File: src/rtl/mem_arbiter_pkg.sv
// Shared types and helpers for the two-port memory arbiter.
package mem_arbiter_pkg;

   localparam int DATA_W = 32;
   localparam int CNT_W  = 4;

   typedef enum logic {
      ST_IDLE   = 1'b0,
      ST_ACCESS = 1'b1
   } arb_state_t;

   typedef enum logic {
      OWN_IF = 1'b0,
      OWN_DM = 1'b1
   } arb_owner_t;

   // Saturating increment used by the fetch starvation counter.
   function automatic logic [CNT_W-1:0] sat_inc(input logic [CNT_W-1:0] value,
                                                input logic [CNT_W-1:0] limit);
      return (value >= limit) ? limit : value + CNT_W'(1);
   endfunction

endpackage

File: src/rtl/arb_latency_counter.sv
// Access-latency timer: loads at grant, counts down, flags terminal count.
module arb_latency_counter
   import mem_arbiter_pkg::*;
(
   input  logic             clock,
   input  logic             reset,
   input  logic             load,
   input  logic [CNT_W-1:0] load_value,
   input  logic             dec,
   output logic             zero
);

   logic [CNT_W-1:0] count;

   // Load wins over decrement so every grant restarts the timer cleanly.
   always_ff @(posedge clock or posedge reset) begin
      if (reset)              count <= '0;
      else if (load)          count <= load_value;
      else if (dec && !zero)  count <= count - CNT_W'(1);
   end

   assign zero = (count == '0);

endmodule

File: src/rtl/mem_arbiter.sv
// Arbiter sharing one single-port memory between instruction fetch and data port.
//
//   state     | meaning
//   ----------+----------------------------------------------------------
//   ST_IDLE   | no access in flight; grant on any eligible request
//   ST_ACCESS | latched access driven to memory for LATENCY cycles
module mem_arbiter
   import mem_arbiter_pkg::*;
#(
   parameter int LATENCY      = 2,
   parameter int STARVE_LIMIT = 4
) (
   input  logic              clock,
   input  logic              reset,
   input  logic              if_req,
   input  logic [DATA_W-1:0] if_addr,
   output logic [DATA_W-1:0] if_rdata,
   output logic              if_valid,
   input  logic              dm_req,
   input  logic              dm_we,
   input  logic [DATA_W-1:0] dm_addr,
   input  logic [DATA_W-1:0] dm_wdata,
   output logic [DATA_W-1:0] dm_rdata,
   output logic              dm_valid,
   output logic [DATA_W-1:0] mem_addr,
   output logic [DATA_W-1:0] mem_write_data,
   output logic              mem_read_enable,
   output logic              mem_write_enable,
   input  logic [DATA_W-1:0] mem_read_data,
   output logic              stall_if,
   output logic              stall_mem,
   output logic              busy
);

   localparam logic [CNT_W-1:0] LAT_LOAD   = CNT_W'(LATENCY - 1);
   localparam logic [CNT_W-1:0] STARVE_MAX = CNT_W'(STARVE_LIMIT);

   arb_state_t       state;
   arb_owner_t       owner;
   logic [CNT_W-1:0] starve_cnt;
   logic             if_elig;
   logic             dm_elig;
   logic             pick_if;
   logic             grant;
   logic             cnt_zero;

   // A port that is completing this cycle still shows its old request; mask it.
   assign if_elig = if_req & ~if_valid;
   assign dm_elig = dm_req & ~dm_valid;

   // Data port has priority until fetch has been passed over STARVE_LIMIT times.
   assign pick_if = if_elig & (~dm_elig | (starve_cnt == STARVE_MAX));
   assign grant   = (state == ST_IDLE) & (if_elig | dm_elig);

   assign stall_if  = if_req & ~if_valid;
   assign stall_mem = dm_req & ~dm_valid;
   assign busy      = (state == ST_ACCESS);

   arb_latency_counter u_lat_cnt (
      .clock      (clock),
      .reset      (reset),
      .load       (grant),
      .load_value (LAT_LOAD),
      .dec        (state == ST_ACCESS),
      .zero       (cnt_zero)
   );

   // Arbitration FSM; the memory strobes and address registers double as the latched request.
   always_ff @(posedge clock or posedge reset) begin
      if (reset) begin
         state            <= ST_IDLE;
         owner            <= OWN_IF;
         starve_cnt       <= '0;
         mem_addr         <= '0;
         mem_write_data   <= '0;
         mem_read_enable  <= 1'b0;
         mem_write_enable <= 1'b0;
         if_valid         <= 1'b0;
         dm_valid         <= 1'b0;
         if_rdata         <= '0;
         dm_rdata         <= '0;
      end else begin
         if_valid <= 1'b0;
         dm_valid <= 1'b0;
         case (state)
            ST_IDLE: begin
               if (grant) begin
                  state <= ST_ACCESS;
                  if (pick_if) begin
                     owner            <= OWN_IF;
                     mem_addr         <= if_addr;
                     mem_read_enable  <= 1'b1;
                     mem_write_enable <= 1'b0;
                     starve_cnt       <= '0;
                  end else begin
                     owner            <= OWN_DM;
                     mem_addr         <= dm_addr;
                     mem_write_data   <= dm_wdata;
                     mem_read_enable  <= ~dm_we;
                     mem_write_enable <= dm_we;
                     if (if_elig) starve_cnt <= sat_inc(starve_cnt, STARVE_MAX);
                  end
               end
            end
            ST_ACCESS: begin
               if (cnt_zero) begin
                  state            <= ST_IDLE;
                  mem_read_enable  <= 1'b0;
                  mem_write_enable <= 1'b0;
                  if (owner == OWN_IF) begin
                     if_rdata <= mem_read_data;
                     if_valid <= 1'b1;
                  end else begin
                     if (!mem_write_enable) dm_rdata <= mem_read_data;
                     dm_valid <= 1'b1;
                  end
               end
            end
            default: state <= ST_IDLE;
         endcase
      end
   end

endmodule

File: config.mk
export PLATFORM = ihp-sg13g2
export DESIGN_NAME = mem_arbiter
export DESIGN_NICKNAME = d
export VERILOG_FILES = /design/src/rtl/mem_arbiter_pkg.sv /design/src/rtl/arb_latency_counter.sv /design/src/rtl/mem_arbiter.sv
export SDC_FILE = /design/constraint.sdc
export NUM_CORES = 1
export LEC_CHECK = 0
export CAP_MARGIN = 40
export CORE_MARGIN = 22
export CORE_UTILIZATION = 65
export DETAILED_ROUTE_END_ITERATION = 8
export DONT_BUFFER_PORTS = 1
export MAX_ROUTING_LAYER = Metal4
export PLACE_DENSITY_LB_ADDON = 0.3
export REMOVE_ABC_BUFFERS = 1
export SYNTH_ARGS = -nofsm -noshare
export SYNTH_HDL_FRONTEND = slang
export SYNTH_SLANG_ARGS = --single-unit
File: constraint.sdc
create_clock -name clock -period 7.9 [get_ports clock]
set_input_delay 0.79 -clock clock [delete_from_list [all_inputs] [get_ports clock]]
set_output_delay 0.79 -clock clock [all_outputs]
set_load 0.01 [all_outputs]
==> reports/qor.txt, run 1 <==
outcome -> complete, but fails checks
failing checks -> max-fanout violations
number of H-tree levels -> 5
cell taking the most area after synthesis -> dfrbpq_1
Tmin final -> 2.00 ns
core area -> 16000 µm²
hold depth -> 2
Clock Skews -> 0.00942 ns
clock latency on the worst-skew pair -> 0.42 ns
Initial DRC Count -> 233
First-pass DRT Iterations -> 4
hold slack -> 0.316 ns
largest net degree at the start of global routing -> 17
setup TNS -> 0 ns
initial antenna violation count -> 0
RSZ-0062 raised after global routing -> no
Hold Buf Count CTS -> 0
CTS tree -> built
io pins -> 268
ant diodes -> 0
most frequent cells in the layout -> 141 x dfrbpq_1, 97 x mux2_1, 81 x inv_1, 49 x buf_1, 38 x nor2_1
via count -> 3643
tap cells -> 0
register bit total from synthesis -> 141
post-DP HPWL -> 18.1 mm
I/O Buffers -> 0
final hold violation count -> 0
CP max stage cell -> nand2b_1
Max clock buf depth -> 3
Avg Inst Size Synth -> 23.8 µm²
Total Power -> 2.65 mW
Setup violations, final -> 0
die height -> 172 µm
Synth Cell Area -> 10700 µm²
GRT overflow -> 0
maximum VDD drop -> 3.65 mV
die area -> 29800 µm²
Post-Place Worst Slack -> 5.70 ns
max-fanout violation count -> 1
Critical Path, Cell by Cell -> nand2b_1, buf_1, inv_1
vias in the first global route -> 3840
Total GRT Usage -> 14.0%
fin nets -> 656
clock-pin slew on the worst setup and hold paths -> 0.04 ns
Max FO, Critical Path -> 7
sequential fraction of the synthesis area -> 64.4%
flop-to-flop setup slack -> 6.03 ns
Buf/Inv on CP -> 2
Leak -> 361 nW
final WL -> 22.5 mm
Final Slew Violations -> 0
R2R depth -> 6
CTS resizes -> 0
most common cell after layout, fill and taps aside -> dfrbpq_1
Slowest Stage Delay on Critical Path -> 0.16 ns
Num CTS Buffers -> 49
Critical Path RT -> 7.11 ns
worst r2r dst -> if_rdata[12]$_DFFE_PP0P_
Hold Startpoint -> u_lat_cnt.count[3]$_DFFE_PP0P_
CP endpoint kind -> output pin
fraction of layout cells with a size suffix above 1 -> 10.7%
slew margin rel. -> 85.9%
std cell rows -> 33
cell area power density -> 230 nW/µm²
GPL Wtd Cong -> 0.699
YS warnings -> 1
via/cell ratio -> 6.82
die width -> 172 µm
Worst EP arrival -> 1.21 ns
post-route core utilization -> 72.2%
Synth top area share -> 64.4%
Routed Antenna Nets -> 0
Top Family by Delay on Critical Path -> buffers and inverters
Post-CTS Setup Inserts -> 0
Worst Tran Pin Value -> 0.353 ns
setup ws final -> 5.90 ns
Mapped Cells -> 450
CP Depth -> 3
class of the worst hold path -> reg -> reg
Initial Util -> 67.1%
clock root cell -> buf_4
WS Path Type -> in -> out
Tcrit/Tclk final -> 25.3%
Area contributors post-synth -> dfrbpq_1 64%, mux2_1 16%, a221oi_1 4.3%
Hold Crit Endpoint -> u_lat_cnt.count[3]$_DFFE_PP0P_
Clock Sinks -> 141
total of max-cap violations -> 0
DRC viols -> 0
CP startpoint kind -> primary input
area delta synth->final -> 7.54%
Wirelength per Cell -> 42.1 µm
Peak Freq -> 0.500 GHz
first-pass GRT wire length -> 32.0 mm
synth unique cells -> 30
worst r2r src -> busy$_DFF_PP0_
tightest hold or removal path, stage by stage (launching register included):
cell and delay (ns):
dfrbpq_1 0.19, inv_1 0.05, nor3_1 0.04
registers in the layout, indices dropped and copies added, names as in the netlist:
register and cells:
dm_valid 1, mem_read_enable 1, u_lat_cnt.count 4, if_rdata 32, owner 1, starve_cnt 3, mem_addr 32, mem_write_data 32
dm_rdata 32, mem_write_enable 1, if_valid 1, busy 1
how the worst max path moves through the flow:
stage                                    end    from  slack [ns]
global placement     mem_addr[8]$_DFFE_PP0P_  if_req        5.81
finish                             stall_mem  dm_req        5.90
detailed placement  mem_addr[20]$_DFFE_PP0P_  if_req        5.70
global route                       stall_mem  dm_req        5.84
CTS                                stall_mem  dm_req        5.89
floorplan                     busy$_DFF_PP0_   reset        4.50
cell type report:
cell class / count / area, µm²
inverter: 69 / 377
sequential: 141 / 6910
clock buffer: 49 / 856
multi-input combinational: 213 / 2970
clock inverter: 13 / 70.8
timing repair buffer: 49 / 356
fill: 637 / 4450
cell families (layout without fill, tap and decap cells):
group / Yosys count / after routing / synth area share, %
buffers and inverters: 96 / 180 / 7.93
and+or+nand+nor: 65 / 65 / 5.27
AOI/OAI and AO/OA: 51 / 51 / 6.04
muxes: 97 / 97 / 16.4
DFF: 141 / 141 / 64.4
Yosys cell counts, drive strengths merged:
library cell  count
a21oi             6
inv              69
nor3              7
o21ai            10
nand2b            4
nor2b             2
nand3b            1
dfrbpq          141
nand3             4
nor4              1
nor2             39
nand2             2
or2               1
or4               1
and2              2
a221oi           32
mux2             97
buf              27
a21o              3
and3              1
routing by layer:
layer | up-vias | wire length, µm | global-route usage (%)
Metal4 | 0 | 435 | 0.0938
Metal2 | 1758 | 13000 | 27.6
Metal5 | - | 0 | -
Metal1 | 1805 | - | -
Metal3 | 80 | 9070 | 14.3
where the power goes:
part           internal (mW)  switching (mW)
sequential              1.44           0.261
clock                  0.305           0.201
combinational          0.256           0.185
stage by stage:
| stage | instances | area, µm² |
|---|---|---|
| finish | 534 | 11500 |
| global route | 534 | 11500 |
| CTS | 534 | 11500 |
| detailed placement | 472 | 10600 |
| global placement | 472 | 10600 |
| floorplan | 423 | 10300 |
Power figures use the tool's default switching activity.
==> inputs of run 2 (changes only) <==
--- a/config.mk
+++ b/config.mk
@@ -7,7 +7,7 @@
 export LEC_CHECK = 0
 export CAP_MARGIN = 40
 export CORE_MARGIN = 22
-export CORE_UTILIZATION = 65
+export CORE_UTILIZATION = 55
 export DETAILED_ROUTE_END_ITERATION = 8
 export DONT_BUFFER_PORTS = 1
 export MAX_ROUTING_LAYER = Metal4
==> constraint.sdc (replaced) <==
create_clock -name clock -period 1.8 [get_ports clock]
set_input_delay 0.18 -clock clock [delete_from_list [all_inputs] [get_ports clock]]
set_output_delay 0.18 -clock clock [all_outputs]
set_load 0.01 [all_outputs]
==> run 2 against run 1 <==
Effect of this change:
- the run still ends with max-fanout violations unresolved
- via count is 22% higher
- total power grew to 5.2 times the previous value
- first-iteration DRC count is 55% higher
- global-route usage hardly changed
- count of clock-buffer cells in the layout stayed put
- die area is 13% higher
==> reports/qor.txt, run 2 (same netlist as run 1, synthesis figures left out) <==
Metal2 GRT Util -> 27.7% (was 27.6%)
Initial DRC Count -> 361 (was 233)
Placement Cell Area -> 10700 µm² (was 10600 µm²)
cell area power density -> 953 nW/µm² (was 230 nW/µm²)
Peak Freq -> 0.595 GHz
DRC viols -> 0 (unchanged)
vias in the first global route -> 4348 (was 3840)
Leak -> 447 nW (was 361 nW)
WS Path Type -> reg -> reg (was in -> out)
number of H-tree levels -> 5 (unchanged)
area delta synth->final -> 35.1% (was 7.54%)
Final Slew Violations -> 0 (unchanged)
largest net degree at the start of global routing -> 17 (unchanged)
final instance area -> 14500 µm² (was 11500 µm²)
clock latency on the worst-skew pair -> 0.36 ns (was 0.42 ns)
most frequent cells in the layout -> 140 x dfrbpq_1, 129 x dlygate4sd3_1, 97 x mux2_1, 81 x inv_1, 50 x buf_1 (was 141 x dfrbpq_1, 97 x mux2_1, 81 x inv_1, 49 x buf_1, 38 x nor2_1)
die width -> 184 µm (was 172 µm)
GPL Wtd Cong -> 0.724 (was 0.699)
Tmin final -> 1.68 ns
fin nets -> 801 (was 656)
first-pass GRT wire length -> 37.2 mm (was 32.0 mm)
Setup violations, final -> 0 (unchanged)
First-pass DRT Iterations -> 4 (unchanged)
final hold violation count -> 0 (unchanged)
Worst EP arrival -> 1.92 ns (was 1.21 ns)
Num CTS Buffers -> 49 (unchanged)
busiest grt layer -> Metal2 (unchanged)
post-DP HPWL -> 18.3 mm (was 18.1 mm)
Post-Layout Cell Count -> 679 (was 534)
outcome -> complete, but fails checks (unchanged)
most common cell after layout, fill and taps aside -> dfrbpq_1 (unchanged)
Worst Tran Pin Value -> 0.376 ns (was 0.353 ns)
Wirelength per Cell -> 40.2 µm (was 42.1 µm)
Routed Antenna Nets -> 0 (unchanged)
Clock Skews -> 0.0123 ns (was 0.00942 ns)
fraction of layout cells with a size suffix above 1 -> 11.0% (was 10.7%)
GR Util Metal4 -> 0.281% (was 0.0938%)
hold slack -> 0.0444 ns (was 0.316 ns)
std cell rows -> 36 (was 33)
CTS tree -> built (unchanged)
Metal3 Use GR -> 14.1% (was 14.3%)
class of the worst hold path -> in -> reg (was reg -> reg)
die area -> 33700 µm² (was 29800 µm²)
I/O Buffers -> 0 (unchanged)
final WL -> 27.3 mm (was 22.5 mm)
total of max-cap violations -> 0 (unchanged)
clock root cell -> buf_8 (was buf_4)
via count -> 4448 (was 3643)
slew margin rel. -> 85.0% (was 85.9%)
tap cells -> 0 (unchanged)
Cells after DPL -> 481 (was 472)
ant diodes -> 0 (unchanged)
Initial Util -> 56.7% (was 67.1%)
maximum VDD drop -> 9.43 mV (was 3.65 mV)
Max clock buf depth -> 3 (unchanged)
Critical Path RT -> 2.04 ns (was 7.11 ns)
io pins -> 268 (unchanged)
clock-pin slew on the worst setup and hold paths -> 0.03 ns (was 0.04 ns)
CP startpoint kind -> register (was primary input)
failing checks -> max-fanout violations (unchanged)
core area -> 18900 µm² (was 16000 µm²)
CP endpoint kind -> register (was output pin)
Max FO, Critical Path -> 8 (was 7)
Clock Sinks -> 141 (unchanged)
GRT overflow -> 0 (unchanged)
Tcrit/Tclk final -> 93.4%
Total GRT Usage -> 14.1% (was 14.0%)
Total Power -> 13.8 mW (was 2.65 mW)
die height -> 184 µm (was 172 µm)
max-fanout violation count -> 1 (unchanged)
initial antenna violation count -> 0 (unchanged)
via/cell ratio -> 6.55 (was 6.82)
-- run 2: through the flow --
step	TNS (ns)	util (%)	worst slack [ns]
6_report	0	76.5	0.119
4_1_cts	0	74.4	0.0106
2_1_floorplan	-172.60	-	-0.994
3_3_place_gp	0	56.7	0.399
3_5_place_dp	0	56.7	0.342
5_1_grt	-0.0206	76.5	-0.0206
-- run 2: what timing repair did --
action,in CTS,in global routing
setup endpoints to repair,0,14
hold buffers,109,20
resized for setup,0,5
endpoints found under the hold margin,129,19
setup buffers,0,7
-- run 2: routing by layer --
layer   wire, µm  up-vias
Metal1         -     2103
Metal2     15400     2179
Metal3     10700      166
Metal4      1260        0
Metal5         0        -
-- run 2: final cells by class --
class	instances	area, µm²
Fill cell	618	4450
Clock buffer	49	1500
Clock inverter	13	70.8
Inverter	69	377
Sequential cell	141	6910
Timing Repair Buffer	194	2650
Multi-Input combinational cell	213	2980
-- run 2: path summary, 6_finish.rpt --
| path | from | to | slack [ns] | depth (start not counted) |
|---|---|---|---|---|
| setup / recovery | if_valid$_DFF_PP0_ | mem_addr[25]$_DFFE_PP0P_ | 0.12 | 9 |
| hold / removal | dm_we | mem_read_enable$_DFFE_PP0P_ | 0.04 | 3 |
| setup reg to reg | if_valid$_DFF_PP0_ | mem_addr[25]$_DFFE_PP0P_ | 0.12 | 9 |
| hold reg to reg | owner$_DFFE_PP0P_ | dm_valid$_DFF_PP0_ | 0.30 | 1 |
| max in group asynchronous | reset | mem_write_data[0]$_DFFE_PP0P_ | 1.02 | 4 |
| min in group asynchronous | reset | if_rdata[6]$_DFFE_PP0P_ | 0.22 | 1 |
-- run 2: where the power goes --
part | switching, mW | internal, mW | total [mW]
logic | 0.960 | 1.56 | 2.52
registers | 1.16 | 6.35 | 7.51
clock network | 1.13 | 2.65 | 3.78
total | 3.26 | 10.6 | 13.8
-- run 2: critical path: stages (launching register included) --
cell	delay, ns
dfrbpq_2	0.21
nand2b_2	0.15
inv_2	0.09
and3_1	0.16
nor3_2	0.06
buf_8	0.11
buf_1	0.07
buf_2	0.12
a221oi_1	0.18
dlygate4sd3_1	0.41
==> inputs of run 3 (changes only) <==
--- a/config.mk
+++ b/config.mk
@@ -6,11 +6,11 @@
 export NUM_CORES = 1
 export LEC_CHECK = 0
 export CAP_MARGIN = 40
-export CORE_MARGIN = 22
+export CORE_MARGIN = 25
 export CORE_UTILIZATION = 55
 export DETAILED_ROUTE_END_ITERATION = 8
 export DONT_BUFFER_PORTS = 1
-export MAX_ROUTING_LAYER = Metal4
+export GPL_TIMING_DRIVEN = 0
 export PLACE_DENSITY_LB_ADDON = 0.3
 export REMOVE_ABC_BUFFERS = 1
 export SYNTH_ARGS = -nofsm -noshare
==> run 3 against run 2 <==
Effect of this change:
- the flow still finishes with violations (max-fanout violations)
- via count up 1.2%
- maximum frequency fell by 0.36%
- clock power about the same
- core utilization down 0.52 points
- hold slack got worse by 0.0062 ns
- register-to-register slack about the same
- final cell count decreased by 0.59%
- wire length grew 8.0%
- global-route usage shrank 3.5 points
- critical path type unchanged
==> reports/qor.txt, run 3 (same netlist as run 1, synthesis figures left out) <==
Seq. cell area -> 6910 µm² (about the same)
Num CTS Buffers -> 49 (unchanged)
Final Slew Violations -> 0 (unchanged)
fraction of layout cells with a size suffix above 1 -> 9.78% (was 11.0%)
Cells after DPL -> 482 (was 481)
GRT overflow -> 0 (unchanged)
via/cell ratio -> 6.67 (was 6.55)
std cell rows -> 36 (unchanged)
CTS tree -> built (unchanged)
Post-Place Worst Slack -> 0.000675 ns (was 0.342 ns)
Total GRT Usage -> 10.5% (was 14.1%)
class of the worst hold path -> in -> reg (unchanged)
clock latency on the worst-skew pair -> 0.37 ns (was 0.36 ns)
final WL -> 29.5 mm (was 27.3 mm)
clock-pin slew on the worst setup and hold paths -> 0.03 ns (about the same)
Wirelength per Cell -> 43.7 µm (was 40.2 µm)
Tcrit/Tclk final -> 93.7% (was 93.4%)
slew margin rel. -> 89.5% (was 85.0%)
total of max-cap violations -> 0 (unchanged)
first-pass GRT wire length -> 40.9 mm (was 37.2 mm)
area delta synth->final -> 34.2% (was 35.1%)
Worst EP arrival -> 1.93 ns (was 1.92 ns)
max-fanout violation count -> 1 (unchanged)
die area -> 36000 µm² (was 33700 µm²)
largest net degree at the start of global routing -> 17 (unchanged)
multi-input logic area -> 2970 µm² (was 2980 µm²)
Leak -> 448 nW (was 447 nW)
maximum VDD drop -> 13.7 mV (was 9.43 mV)
WS Path Type -> reg -> reg (unchanged)
I/O Buffers -> 0 (unchanged)
most frequent cells in the layout -> 141 x dfrbpq_1, 129 x dlygate4sd3_1, 97 x mux2_1, 81 x inv_1, 52 x buf_1 (was 140 x dfrbpq_1, 129 x dlygate4sd3_1, 97 x mux2_1, 81 x inv_1, 50 x buf_1)
CP startpoint kind -> register (unchanged)
Critical Path, Cell by Cell -> nand2b_1, buf_2, a21oi_1, nor2_2, buf_1, buf_2, a221oi_1, dlygate4sd3_1 (was nand2b_2, inv_2, and3_1, nor3_2, buf_8, buf_1, buf_2, a221oi_1, dlygate4sd3_1)
Buf/Inv on CP -> 4 (was 5)
die width -> 190 µm (was 184 µm)
post-DP HPWL -> 19.7 mm (was 18.3 mm)
final instance area -> 14400 µm² (was 14500 µm²)
Setup violations, final -> 0 (unchanged)
hold slack -> 0.0382 ns (was 0.0444 ns)
GPL Wtd Cong -> 0.572 (was 0.724)
Filler Cells Inserted -> 632 (was 618)
Routed Antenna Nets -> 0 (unchanged)
tap cells -> 0 (unchanged)
post-route core utilization -> 76.0% (was 76.5%)
Critical Path RT -> 2.05 ns (was 2.04 ns)
setup ws final -> 0.113 ns (was 0.119 ns)
Clock Sinks -> 141 (unchanged)
failing checks -> max-fanout violations (unchanged)
Total Power -> 13.7 mW (was 13.8 mW)
core area -> 18900 µm² (unchanged)
Placement Cell Area -> 10700 µm² (about the same)
Max clock buf depth -> 3 (unchanged)
io pins -> 268 (unchanged)
clock root cell -> buf_8 (unchanged)
CP dominant cell by count -> buf_2
setup TNS -> 0 ns (unchanged)
Post-Layout Cell Count -> 675 (was 679)
Peak Freq -> 0.593 GHz (was 0.595 GHz)
fin nets -> 797 (was 801)
CP max stage cell -> dlygate4sd3_1 (unchanged)
most common cell after layout, fill and taps aside -> dfrbpq_1 (unchanged)
vias in the first global route -> 4582 (was 4348)
Initial DRC Count -> 388 (was 361)
DRC viols -> 0 (unchanged)
die height -> 190 µm (was 184 µm)
outcome -> complete, but fails checks (unchanged)
Initial Util -> 56.7% (unchanged)
final hold violation count -> 0 (unchanged)
First-pass DRT Iterations -> 4 (unchanged)
Max FO, Critical Path -> 8 (unchanged)
cell area power density -> 952 nW/µm² (was 953 nW/µm²)
CP endpoint kind -> register (unchanged)
Slowest Stage Delay on Critical Path -> 0.41 ns (about the same)
number of H-tree levels -> 5 (unchanged)
ant diodes -> 0 (unchanged)
Top Family by Delay on Critical Path -> buffers and inverters (unchanged)
via count -> 4503 (was 4448)
Clock Skews -> 0.00720 ns (was 0.0123 ns)
Worst Tran Pin Value -> 0.263 ns (was 0.376 ns)
initial antenna violation count -> 0 (unchanged)
Tmin final -> 1.69 ns (was 1.68 ns)
==> run 3: changes by cell type in the layout (fill, tap and decap cells not counted) <==
cell      before  now
buf_2         10    9
buf_1         50   52
buf_4          3    0
dfrbpq_2       1    0
nand2b_2       3    2
nand2b_1       1    2
dfrbpq_1     140  141
a21oi_1        5    6
a21oi_2        1    0
buf_8         35   33
==> run 3: repair_timing <==
action | CTS | global route
endpoints found under the hold margin | 129 | 19
resized for setup | 2 | 6
pin swaps | 0 | 1
setup endpoints to repair | 12 | 37
setup buffers | 0 | 3
hold buffers | 110 | 19
==> run 3: cell type report <==
| type | count | area share [%] |
|---|---|---|
| inverters | 69 | 2.62 |
| flip-flops and latches | 141 | 48.0 |
| multi-input cells | 213 | 20.7 |
| clock inverters | 13 | 0.491 |
| repair buffers | 190 | 17.8 |
| clock buffers | 49 | 10.4 |
==> run 3: path summary, 6_finish.rpt <==
check	from	end	slack, ns	cells past startpoint
setup / recovery	dm_valid$_DFF_PP0_	mem_addr[28]$_DFFE_PP0P_	0.11	8
hold / removal	dm_req	starve_cnt[0]$_DFFE_PP0P_	0.04	3
setup reg to reg	dm_valid$_DFF_PP0_	mem_addr[28]$_DFFE_PP0P_	0.11	8
hold reg to reg	owner$_DFFE_PP0P_	dm_valid$_DFF_PP0_	0.30	1
max in group asynchronous	reset	mem_addr[1]$_DFFE_PP0P_	0.91	5
min in group asynchronous	reset	mem_write_data[8]$_DFFE_PP0P_	0.28	3
==> run 3: routing by layer <==
metal	vias to the layer above	track usage (%)	routed length, µm
Metal3	178	14.3	11300
Metal2	2240	29.1	16900
Metal4	0	0.382	1290
Metal1	2085	-	-
Metal5	-	0	0
==> run 3: worst register-to-register path, stage delays in order (launching register included) <==
cell	delay, ns
dfrbpq_1	0.21
nand2b_1	0.15
buf_2	0.14
a21oi_1	0.13
nor2_2	0.06
buf_1	0.14
buf_2	0.16
a221oi_1	0.17
dlygate4sd3_1	0.41
==> run 3: where the power goes <==
part / switching, mW / total [mW] / internal [mW]
registers: 1.20 / 7.55 / 6.35
clock network: 1.15 / 3.81 / 2.65
logic: 0.962 / 2.35 / 1.39
total: 3.32 / 13.7 / 10.4
